===== config.mk =====
export PLATFORM = ihp-sg13g2
export DESIGN_NAME = echo_delay_ctrl
export DESIGN_NICKNAME = d
export VERILOG_FILES = /design/src/rtl/echo_pkg.sv /design/src/rtl/rise_detect.sv /design/src/rtl/echo_delay_ctrl.sv
export SDC_FILE = /design/constraint.sdc
export NUM_CORES = 1
export LEC_CHECK = 0
export BUFFER_PORTS_ARGS = -buffer_cell sg13g2_buf_2
export CAP_MARGIN = 0
export CORE_MARGIN = 20
export CORE_UTILIZATION = 40
export DETAILED_ROUTE_END_ITERATION = 16
export PLACE_DENSITY = 0.59
export REMOVE_ABC_BUFFERS = 1
export SETUP_SLACK_MARGIN = 0.2
export SYNTH_ARGS = -nofsm -noshare
export SYNTH_HDL_FRONTEND = slang
export SYNTH_SLANG_ARGS = --single-unit

===== constraint.sdc =====
create_clock -name sysclk -period 3.5 [get_ports sysclk]
set_clock_uncertainty 0.15 [all_clocks]
set_input_delay 0.175 -clock sysclk [delete_from_list [all_inputs] [get_ports sysclk]]
set_output_delay 0.175 -clock sysclk [all_outputs]
set_load 0.005 [all_outputs]

===== src/rtl/echo_pkg.sv =====
// Shared definitions for the echo delay-buffer controller.
// Buffer geometry defaults and the controller state encoding.
package echo_pkg;

    localparam int ADDR_W    = 13;
    localparam int MIN_DELAY = 2;

    typedef enum logic [1:0] {
        IDLE = 2'd0,
        FILL = 2'd1,
        RUN  = 2'd2
    } state_t;

endpackage


===== src/rtl/rise_detect.sv =====
// Rising-edge detector for the ADC sample-ready level.
// History resets high so a level already high at reset is not an edge.
module rise_detect (
    input  logic sysclk,
    input  logic reset,
    input  logic din,
    output logic rise
);

    logic prev;

    // one-cycle history of the input level
    always_ff @(posedge sysclk) begin
        if (reset) begin
            prev <= 1'b1;
        end else begin
            prev <= din;
        end
    end

    assign rise = din & ~prev;

endmodule


===== src/rtl/echo_delay_ctrl.sv =====
// Echo delay-buffer controller: one read then one write per sample,
// circular pointer over a latched delay length, FILL then RUN.
module echo_delay_ctrl #(
    parameter int ADDR_W    = echo_pkg::ADDR_W,
    parameter int MIN_DELAY = echo_pkg::MIN_DELAY
) (
    input  logic              sysclk,
    input  logic              reset,
    input  logic              enable,
    input  logic              data_valid,
    input  logic [ADDR_W-1:0] delay_len,
    output logic [ADDR_W-1:0] ram_addr,
    output logic              ram_rden,
    output logic              ram_wren,
    output logic              echo_en,
    output logic              out_load,
    output logic              busy,
    output logic              overrun
);

    import echo_pkg::*;

    localparam logic [ADDR_W-1:0] MIN_LEN = ADDR_W'(MIN_DELAY);
    localparam logic [ADDR_W-1:0] ONE     = ADDR_W'(1);

    state_t            state, state_n;
    logic [ADDR_W-1:0] ptr, ptr_n;
    logic [ADDR_W-1:0] len, len_n;
    logic [ADDR_W-1:0] addr_n;
    logic              rd_n, wr_n, ovr_n;
    logic              ev, wrap;

    rise_detect u_rise (
        .sysclk (sysclk),
        .reset  (reset),
        .din    (data_valid),
        .rise   (ev)
    );

    assign wrap     = (ptr == len - ONE);
    assign busy     = ram_rden | ram_wren;
    assign out_load = ram_wren;
    assign echo_en  = (state == RUN);

    // next-state, pointer and strobe sequencing
    always_comb begin
        state_n = state;
        ptr_n   = ptr;
        len_n   = len;
        addr_n  = ram_addr;
        rd_n    = 1'b0;
        wr_n    = 1'b0;
        ovr_n   = overrun;
        if (ev && busy) begin
            ovr_n = 1'b1;
        end
        if (ram_rden) begin
            wr_n = 1'b1;
        end else if (ram_wren) begin
            ptr_n = wrap ? '0 : ptr + ONE;
            if (!enable) begin
                state_n = IDLE;
                ptr_n   = '0;
            end else if (state == FILL && wrap) begin
                state_n = RUN;
            end
        end else begin
            unique case (state)
                IDLE: begin
                    if (ev && enable) begin
                        state_n = FILL;
                        len_n   = (delay_len > MIN_LEN) ? delay_len : MIN_LEN;
                        ptr_n   = '0;
                        addr_n  = '0;
                        rd_n    = 1'b1;
                    end
                end
                FILL, RUN: begin
                    if (!enable) begin
                        state_n = IDLE;
                        ptr_n   = '0;
                    end else if (ev) begin
                        addr_n = ptr;
                        rd_n   = 1'b1;
                    end
                end
                default: state_n = IDLE;
            endcase
        end
    end

    // state, pointer and registered outputs
    always_ff @(posedge sysclk) begin
        if (reset) begin
            state    <= IDLE;
            ptr      <= '0;
            len      <= MIN_LEN;
            ram_addr <= '0;
            ram_rden <= 1'b0;
            ram_wren <= 1'b0;
            overrun  <= 1'b0;
        end else begin
            state    <= state_n;
            ptr      <= ptr_n;
            len      <= len_n;
            ram_addr <= addr_n;
            ram_rden <= rd_n;
            ram_wren <= wr_n;
            overrun  <= ovr_n;
        end
    end

endmodule


==> flow_summary.yaml, run 1 <==
status:
  status: "finished clean"
global_route:
  grt_pass1_wl_mm: 14.7
  antenna_found_initial: 0
  grtUsageTotal_pct: 6.01
  grt_pass1_vias: 2322
  grt_max_degree: 9
  overflow: 0
timing:
  hold_violations: 0
  postLayoutSetupSlackWorst_ns: 1.58
  period_share_pct: 55.0
  slew_viol_final: 0
  drv_fanout: 0
  max_freq_ghz: 0.520
  worst_slew_pin_slew_ns: 0.495
  grt_setup_unrepaired: "false"
  period_minus_slack_ns: 1.92
  holdWs_ns: 0.0582
  relSlewSlack_pct: 80.3
  finalSetupViolCount: 0
  fin_setup_tns_ns: 0
yosys:
  syn_inst: 304
  netlist_area_sq_um: 4600
  synth_common_cells: "45 x dfrbpq_1, 40 x nand2_1, 36 x nor2_1"
  synthTopCellsByArea: "dfrbpq_1 48%, nand2_1 6.3%, nor2_1 5.7%"
  synth_cell_types: 31
  synth_most_common_cell: "dfrbpq_1"
  synth_warnings: 1
  synth.top_cell.area_share_pct: 47.9
  avgSynthCellArea_sq_um: 15.1
  ys_seq_area_share_pct: 47.9
  synth_ff_type: "dfrbpq_1"
  ys_ff_latch: 45
  synth_top_area_cell: "dfrbpq_1"
placement:
  hpwl_mm: 6.91
  port-buffer-count: 35
  gp_congestion: 0.486
  dp_slack_ns: 1.61
  dpl_cell_area_sq_um: 5240
  place_inst: 384
die:
  start_util_pct: 42.2
  tap_cells: 0
  io_pins: 36
  die-area_sq_um: 21700
  core_sq_um: 10900
  die_h_microns: 147
  die_x_microns: 147
  row_count: 27
pwr:
  ir_drop_mv: 3.46
  power_mw: 0.964
  powerDensity_nw_per_um2: 171
  leakagePower_nw: 351
routing:
  wl_metal2_mm: 5.23
  wl_metal3_mm: 3.66
  metal4WireLength_microns: 99
  wl_per_cell_microns: 21.9
  drt_iter0_markers: 125
  drt_first_pass_iters: 4
  dr_total_vias: 2249
  wl_mm: 8.99
  antenna_left: 0
  viasPerCell: 5.47
  route.detailed.drc: 0
clocking:
  cts.sinks: 45
  path_clk_slew_ns: 0.05
  clock_latency_ns: 0.23
  htree_num_levels: 3
  tritoncts: "built"
  clk_path_buf_depth: 2
  cts_root_buffer: "buf_4"
  cts_buffers: 9
  ctsResizeCount: 0
worst_setup_path:
  crit_path_start_kind: "primary input"
  slowest_delay_ns: 0.45
  cp.arrival_ns: 1.88
  path_max_fanout: 8
  crit_slowest_cell: "nor3_1"
  path_cells: "dlygate4sd3_1 > buf_2 > nor2b_1 > nand3_1 > nor3_1 > buf_1 > nand2_1 > a21oi_1"
  critPathCaptureType: "flop"
  critical_path_class: "primary input to flop"
  critPathRequiredTime_ns: 3.46
final_layout:
  antenna_cells: 0
  layout-drive-gt1-share_pct: 11.4
  finalNetCount: 427
  fin_area_sq_um: 5630
  fin_cells: 411
  post-route-util_pct: 51.6
  area_growth_pct: 22.3
run:
  maxCapViolations: 0
worst_hold_path:
  hold_path_class: "primary input to flop"
-- sequential cells by signal (all words and copies together), names as in the netlist --
| name | flops |
|---|---|
| ptr | 13 |
| ram_rden | 1 |
| len | 13 |
| out_load | 1 |
| overrun | 1 |
| ram_addr | 13 |
| state | 2 |
| u_rise.prev | 1 |
-- cell usage in the layout, fill, tap and decap left out, types with 7 or more instances in the layout --
| master | instances |
|---|---|
| nor2_1 | 36 |
| buf_2 | 35 |
| inv_1 | 16 |
| xnor2_1 | 9 |
| nand2_1 | 40 |
| a22oi_1 | 22 |
| tiehi | 45 |
| dfrbpq_1 | 45 |
| nand2b_1 | 7 |
| a21oi_1 | 28 |
| o21ai_1 | 10 |
| buf_1 | 18 |
| nand3_1 | 12 |
| dlygate4sd3_1 | 15 |
| buf_4 | 9 |
| nor3_1 | 11 |
-- power breakdown --
| group | switching [mW] | internal [mW] | total [mW] |
|---|---|---|---|
| combinational | 0.0277 | 0.0244 | 0.0521 |
| clock | 0.115 | 0.0971 | 0.213 |
| sequential | 0.00320 | 0.696 | 0.699 |
-- per-layer routing --
layer / GRT usage, % / vias up / share of wire, %
Metal1: - / 1260 / -
Metal2: 16.3 / 971 / 58
Metal3: 8.66 / 18 / 41
Metal4: 0 / 0 / 1.1
Metal5: 0 / - / 0
-- worst max-delay path, delay by kind of cell --
kind	cells	cell delay (ns)
and+or+nand+nor	4	0.96
buffers and inverters	3	0.66
AOI/OAI and AO/OA	1	0.08
-- cell families (layout without fill, tap and decap cells) --
family | count (synthesis) | in the layout | synth area share (%)
buffers and inverters | 30 | 93 | 4.41
other | 1 | 45 | 0.158
muxes | 3 | 3 | 1.18
xor gates and xnor gates | 14 | 14 | 4.41
and+or+nand+nor | 143 | 143 | 26.9
DFF | 45 | 45 | 47.9
AOI/OAI and AO/OA | 68 | 68 | 15.0
-- worst paths after layout --
check | start | end | slack (ns) | depth (start not counted)
hold reg to reg | overrun | overrun | 0.13 | 2
hold / removal | delay_len[1] | len[1] | 0.06 | 4
setup reg to reg | len[2] | ptr[7] | 1.60 | 9
setup / recovery | data_valid | len[9] | 1.58 | 8
-- final cells by class --
| cell class | count | area, sq um |
|---|---|---|
| clock buffers | 9 | 131 |
| clock inverters | 3 | 16.3 |
| fillers | 649 | 5290 |
| inverters | 13 | 70.8 |
| multi-input cells | 228 | 2190 |
| flip-flops and latches | 45 | 2200 |
| tie cells | 45 | 327 |
| repair buffers | 68 | 693 |
-- timing repair --
action                                 CTS  global route
setup buffers                            0             0
hold buffers                            15             0
endpoints found under the hold margin   17             0
Power figures use the tool's default switching activity.
==> run 2, diff against run 1 <==
--- a/config.mk
+++ b/config.mk
@@ -10,7 +10,7 @@
 export CORE_MARGIN = 20
 export CORE_UTILIZATION = 40
 export DETAILED_ROUTE_END_ITERATION = 16
-export PLACE_DENSITY = 0.59
+export PLACE_DENSITY = 0.61
 export REMOVE_ABC_BUFFERS = 1
 export SETUP_SLACK_MARGIN = 0.2
 export SYNTH_ARGS = -nofsm -noshare
==> constraint.sdc (replaced) <==
create_clock -name sysclk -period 1.75 [get_ports sysclk]
set_clock_uncertainty 0.15 [all_clocks]
set_input_delay 0.0875 -clock sysclk [delete_from_list [all_inputs] [get_ports sysclk]]
set_output_delay 0.0875 -clock sysclk [all_outputs]
set_load 0.005 [all_outputs]
==> run 2 against run 1 <==
Effect of this change: sequential share of layout area is 1.5 points lower; power rose by 100%; largest cell class is now multi-input combinational cells; highest routed layer unchanged; core utilization increased by 2.3 points; worst setup slack got worse by 1.4 ns; critical path type is now flop to flop.
==> flow_summary.yaml, run 2 (same netlist as run 1, synthesis figures left out) <==
status:
  status: "finished clean"
routing:
  dr_total_vias: 2329
  antenna_left: 0
  route.detailed.drc: 0
  wl_mm: 9.28
  viasPerCell: 5.40
  wl_per_cell_microns: 21.5
  drt_first_pass_iters: 4
  drt_iter0_markers: 156
pwr:
  switching_power_mw: 0.296
  leakagePower_nw: 336
  p_int_mw: 1.64
  ir_drop_mv: 5.19
  seqPwrFrac_pct: 72.1
  comb_power_share_pct: 5.9
  pwr-share-clk_pct: 21.9
  swShare_pct: 15.3
  powerDensity_nw_per_um2: 330
final_layout:
  layout_commonest_cell: "buf_2"
  multi_input_area_sq_um: 2240
  layout_common_cells: "48 x buf_2, 45 x tiehi, 40 x dfrbpq_1"
  finalNetCount: 447
  antenna_cells: 0
  seqCellArea_sq_um: 2210
  fillers: 640
  area_growth_pct: 27.7
  layout-drive-gt1-share_pct: 17.4
  reg_top3: "len: 13 flops, ptr: 13 flops, ram_addr: 13 flops"
timing:
  hold_violations: 0
  worst_slew_pin_slew_ns: 0.243
  period_share_pct: 91.0
  period_minus_slack_ns: 1.59
  relSlewSlack_pct: 90.3
  max_freq_ghz: 0.628
  holdWs_ns: 0.0828
  grt_setup_unrepaired: "true"
  fin_setup_tns_ns: 0
  drv_fanout: 0
  slew_viol_final: 0
  finalSetupViolCount: 0
clocking:
  tritoncts: "built"
  cts_buffers: 9
  htree_num_levels: 3
  path_clk_slew_ns: 0.05
  clk_path_buf_depth: 2
  clock_latency_ns: 0.23
  cts_root_buffer: "buf_4"
  cts.sinks: 45
global_route:
  antenna_found_initial: 0
  overflow: 0
  grt_pass1_vias: 2374
  grt_max_degree: 9
  grtUsageTotal_pct: 6.00
  grt_pass1_wl_mm: 14.6
worst_setup_path:
  worst-r2r-setup-slack_ns: 0.16
  critPathCaptureType: "flop"
  path_cells: "nor4_2 > nand3_1 > mux2_1 > nand2_2 > and4_1 > a21oi_2 > buf_2 > a221oi_1"
  r2r-end: "state[1]"
  crit_path_start_kind: "flop"
  critPathRequiredTime_ns: 1.69
  crit_slowest_cell: "dfrbpq_2"
  path_depth: 8
  cp_top_family: "simple AND/OR/NAND/NOR gates"
  crit_path_start: "len[5]"
  r2r-start: "len[5]"
  critPathBufInv: 1
  cp.arrival_ns: 1.53
  slowest_delay_ns: 0.19
  endpoint: "state[1]"
  path_max_fanout: 4
  critical_path_class: "flop to flop"
  reg2reg_depth: 8
placement:
  gp_congestion: 0.486
  port-buffer-count: 35
  hpwl_mm: 7.06
run:
  maxCapViolations: 0
die:
  io_pins: 36
  start_util_pct: 42.2
  row_count: 27
  die_h_microns: 147
  core_sq_um: 10900
  die-area_sq_um: 21700
  tap_cells: 0
  die_x_microns: 147
worst_hold_path:
  hold_path_class: "primary input to flop"
-- run 2: through the flow --
step | std cells | util, % | cell area (sq um) | total power [mW] | setup slack (ns)
after global placement | 400 | 49.1 | 5370 | 1.50 | 0.100
after detailed placement | 400 | 49.1 | 5370 | 1.50 | 0.0609
after CTS | 431 | 53.7 | 5870 | 1.95 | 0.147
after global routing | 431 | 53.8 | 5880 | 2.00 | 0.0469
final | 431 | 53.8 | 5880 | 1.94 | 0.157
after floorplan | 331 | - | 4790 | 1.46 | 0.0537
-- run 2: repair_timing --
item	4_1_cts	5_1_grt
setup buffers	3	0
pin swaps	8	1
hold endpoints to repair	20	0
hold buffers	16	0
resized for setup	16	5
setup endpoints to repair	15	23
-- run 2: worst min path at each step --
stage                     startpoint          end  slack [ns]  cells after the start
after floorplan                reset       len[0]       -0.01                      1
after global placement    data_valid  u_rise.prev        0.11                      2
after detailed placement  data_valid  u_rise.prev        0.11                      2
after CTS                 data_valid      overrun        0.08                      5
after global routing      data_valid      overrun        0.09                      5
final                     data_valid      overrun        0.08                      5
-- run 2: cell type report --
| class | count | area share (%) |
|---|---|---|
| multi-input combinational | 228 | 38.2 |
| sequential | 45 | 37.6 |
| timing repair buffer | 88 | 14.9 |
| tie | 45 | 5.55 |
| clock buffer | 9 | 2.22 |
| inverter | 13 | 1.20 |
| clock inverter | 3 | 0.278 |
-- run 2: power groups by stage --
| stage | sequential, mW | combinational [mW] | clock, mW |
|---|---|---|---|
| after floorplan | 1.42 | 0.0436 | 0 |
| after global placement | 1.42 | 0.0861 | 0 |
| after detailed placement | 1.42 | 0.0869 | 0 |
| after CTS | 1.40 | 0.112 | 0.443 |
| after global routing | 1.40 | 0.127 | 0.477 |
| final | 1.40 | 0.115 | 0.426 |
-- run 2: worst reg2reg max path, stage delays in order (launching register included) --
cell and delay, ns:
dfrbpq_2 0.19, nor4_2 0.18, nand3_1 0.19, mux2_1 0.17, nand2_2 0.04, and4_1 0.18
a21oi_2 0.09, buf_2 0.11, a221oi_1 0.16
-- run 2: per-layer routing --
metal,track usage (%),vias up,wire length (microns)
Metal3,8.93,27,3820
Metal5,0,-,0
Metal4,0.150,0,194
Metal1,-,1298,-
Metal2,15.8,1004,5260
==> run 3, diff against run 2 <==
--- a/config.mk
+++ b/config.mk
@@ -5,10 +5,12 @@
 export SDC_FILE = /design/constraint.sdc
 export NUM_CORES = 1
 export LEC_CHECK = 0
+export ABC_CLOCK_PERIOD_IN_PS = 1400
 export BUFFER_PORTS_ARGS = -buffer_cell sg13g2_buf_2
 export CAP_MARGIN = 0
 export CORE_MARGIN = 20
 export CORE_UTILIZATION = 40
+export CTS_BUF_LIST = sg13g2_buf_16
 export DETAILED_ROUTE_END_ITERATION = 16
 export PLACE_DENSITY = 0.61
 export REMOVE_ABC_BUFFERS = 1
==> constraint.sdc (replaced) <==
create_clock -name sysclk -period 1.4 [get_ports sysclk]
set_clock_uncertainty 0.15 [all_clocks]
set_input_delay 0.07 -clock sysclk [delete_from_list [all_inputs] [get_ports sysclk]]
set_output_delay 0.07 -clock sysclk [all_outputs]
set_load 0.005 [all_outputs]
==> run 3 against run 2 <==
Effect of this change: the run now ends with setup timing unresolved; via count up 11%; worst hold slack worse by 0.045 ns; worst setup slack worse by 0.43 ns; register-to-register slack worse by 0.43 ns; critical endpoint is now ptr[10]; largest cell class unchanged.
==> flow_summary.yaml, run 3 (same netlist as run 1, synthesis figures left out) <==
die:
  io_pins: 36
  die_h_microns: 147
  die-area_sq_um: 21700
  row_count: 27
  core_sq_um: 10900
  tap_cells: 0
  die_x_microns: 147
  start_util_pct: 42.2
clocking:
  cts.sinks: 45
  path_clk_slew_ns: 0.02
  cts_buffers: 9
  htree_num_levels: 3
  cts_root_buffer: "buf_16"
  clock_latency_ns: 0.16
  tritoncts: "built"
  clk_path_buf_depth: 2
timing:
  worst_slew_pin_slew_ns: 0.216
  grt_setup_unrepaired: "true"
  period_minus_slack_ns: 1.67
  slew_viol_final: 0
  period_share_pct: 120
  relSlewSlack_pct: 91.4
  finalSetupViolCount: 15
  hold_violations: 0
  drv_fanout: 0
  postLayoutSetupSlackWorst_ns: -0.275
  fin_setup_tns_ns: -3.70
  max_freq_ghz: 0.597
global_route:
  overflow: 0
  grt_pass1_vias: 2608
  grtUsageTotal_pct: 6.39
  antenna_found_initial: 0
  grt_pass1_wl_mm: 15.7
  grt_max_degree: 9
worst_setup_path:
  critPathCaptureType: "flop"
  crit_path_start_kind: "flop"
  critPathRequiredTime_ns: 1.30
  path_max_fanout: 4
  r2r-start: "len[0]"
  critical_path_class: "flop to flop"
  cp.arrival_ns: 1.57
  crit_path_start: "len[0]"
routing:
  wl_mm: 10.1
  drt_first_pass_iters: 4
  metal4WireLength_microns: 571
  route.detailed.drc: 0
  wl_metal2_mm: 5.63
  top_layer_used: "Metal4"
  wl_per_cell_microns: 20.9
  dr_total_vias: 2584
  viasPerCell: 5.35
  wl_metal3_mm: 3.88
  antenna_left: 0
  drt_iter0_markers: 197
placement:
  gp_congestion: 0.483
  port-buffer-count: 35
  hpwl_mm: 7.45
final_layout:
  layout_common_cells: "63 x buf_1, 49 x buf_2, 45 x tiehi"
  multi_input_area_sq_um: 2360
  seqCellArea_sq_um: 2210
  antenna_cells: 0
  reg_top3: "len: 13 flops, ptr: 13 flops, ram_addr: 13 flops"
  layout-drive-gt1-share_pct: 23.0
  area_growth_pct: 49.1
  fillers: 580
  layout_commonest_cell: "buf_1"
  post-route-util_pct: 62.8
  finalNetCount: 499
pwr:
  switching_power_mw: 0.497
  swShare_pct: 15.2
  powerDensity_nw_per_um2: 477
  power_mw: 3.28
  comb_power_share_pct: 5.3
  pwr-share-clk_pct: 41.0
  leakagePower_nw: 298
  seqPwrFrac_pct: 53.6
  p_int_mw: 2.78
  ir_drop_mv: 5.76
status:
  violations: "setup timing"
  status: "finished, violations left"
worst_hold_path:
  hold_path_class: "primary input to flop"
  hp-start: "delay_len[1]"
run:
  maxCapViolations: 0
[run 3: power groups by stage]
stage | Combinational, mW | Clock (mW) | Sequential, mW
after floorplan | 0.0545 | 0 | 1.77
after global placement | 0.122 | 0 | 1.77
after detailed placement | 0.124 | 0 | 1.77
after CTS | 0.159 | 1.37 | 1.76
after global routing | 0.191 | 1.42 | 1.76
final | 0.175 | 1.34 | 1.76
[run 3: timing repair]
action | CTS | global route
endpoints found under the setup margin | 40 | 40
hold buffers | 15 | 0
hold endpoints to repair | 19 | 0
pin swaps | 24 | 8
setup buffers | 6 | 6
resized for setup | 30 | 25
[run 3: metrics by stage]
step	instance area [sq um]	hold slack, ns	instances	setup WS (ns)
after global routing	6870	0.0409	483	-0.354
after global placement	5780	0.104	444	-0.219
after floorplan	4790	-0.0273	331	-0.296
after detailed placement	5780	0.106	444	-0.275
after CTS	6620	0.00923	477	-0.225
final	6870	0.0379	483	-0.275
[run 3: worst paths after layout]
path              to  slack [ns]  depth (start not counted)
max          ptr[10]       -0.27                         10
max reg2reg  ptr[10]       -0.27                         10
min           len[1]        0.04                          4
min reg2reg  overrun        0.14                          2
[run 3: per-layer routing]
metal | vias up | global-route usage [%]
Metal4 | 0 | 0
Metal5 | - | 0
Metal1 | 1406 | -
Metal3 | 62 | 9.11
Metal2 | 1116 | 17.5
[run 3: layout make-up]
cell class                 instances  share of cell area, %
multi-input combinational        228                   34.3
inverter                          13                   1.03
timing repair buffer             140                   21.5
tie                               45                   4.76
clock buffer                       9                   5.95
sequential                        45                   32.2
clock inverter                     3                  0.238
[run 3: worst max-delay path: stages, from the launching register on]
cell	delay, ns
dfrbpq_1	0.22
buf_1	0.13
nor3_1	0.14
mux2_1	0.14
a22oi_1	0.09
a21oi_1	0.09
and4_1	0.20
a21oi_2	0.11
o21ai_1	0.11
buf_2	0.13
nor2_1	0.05
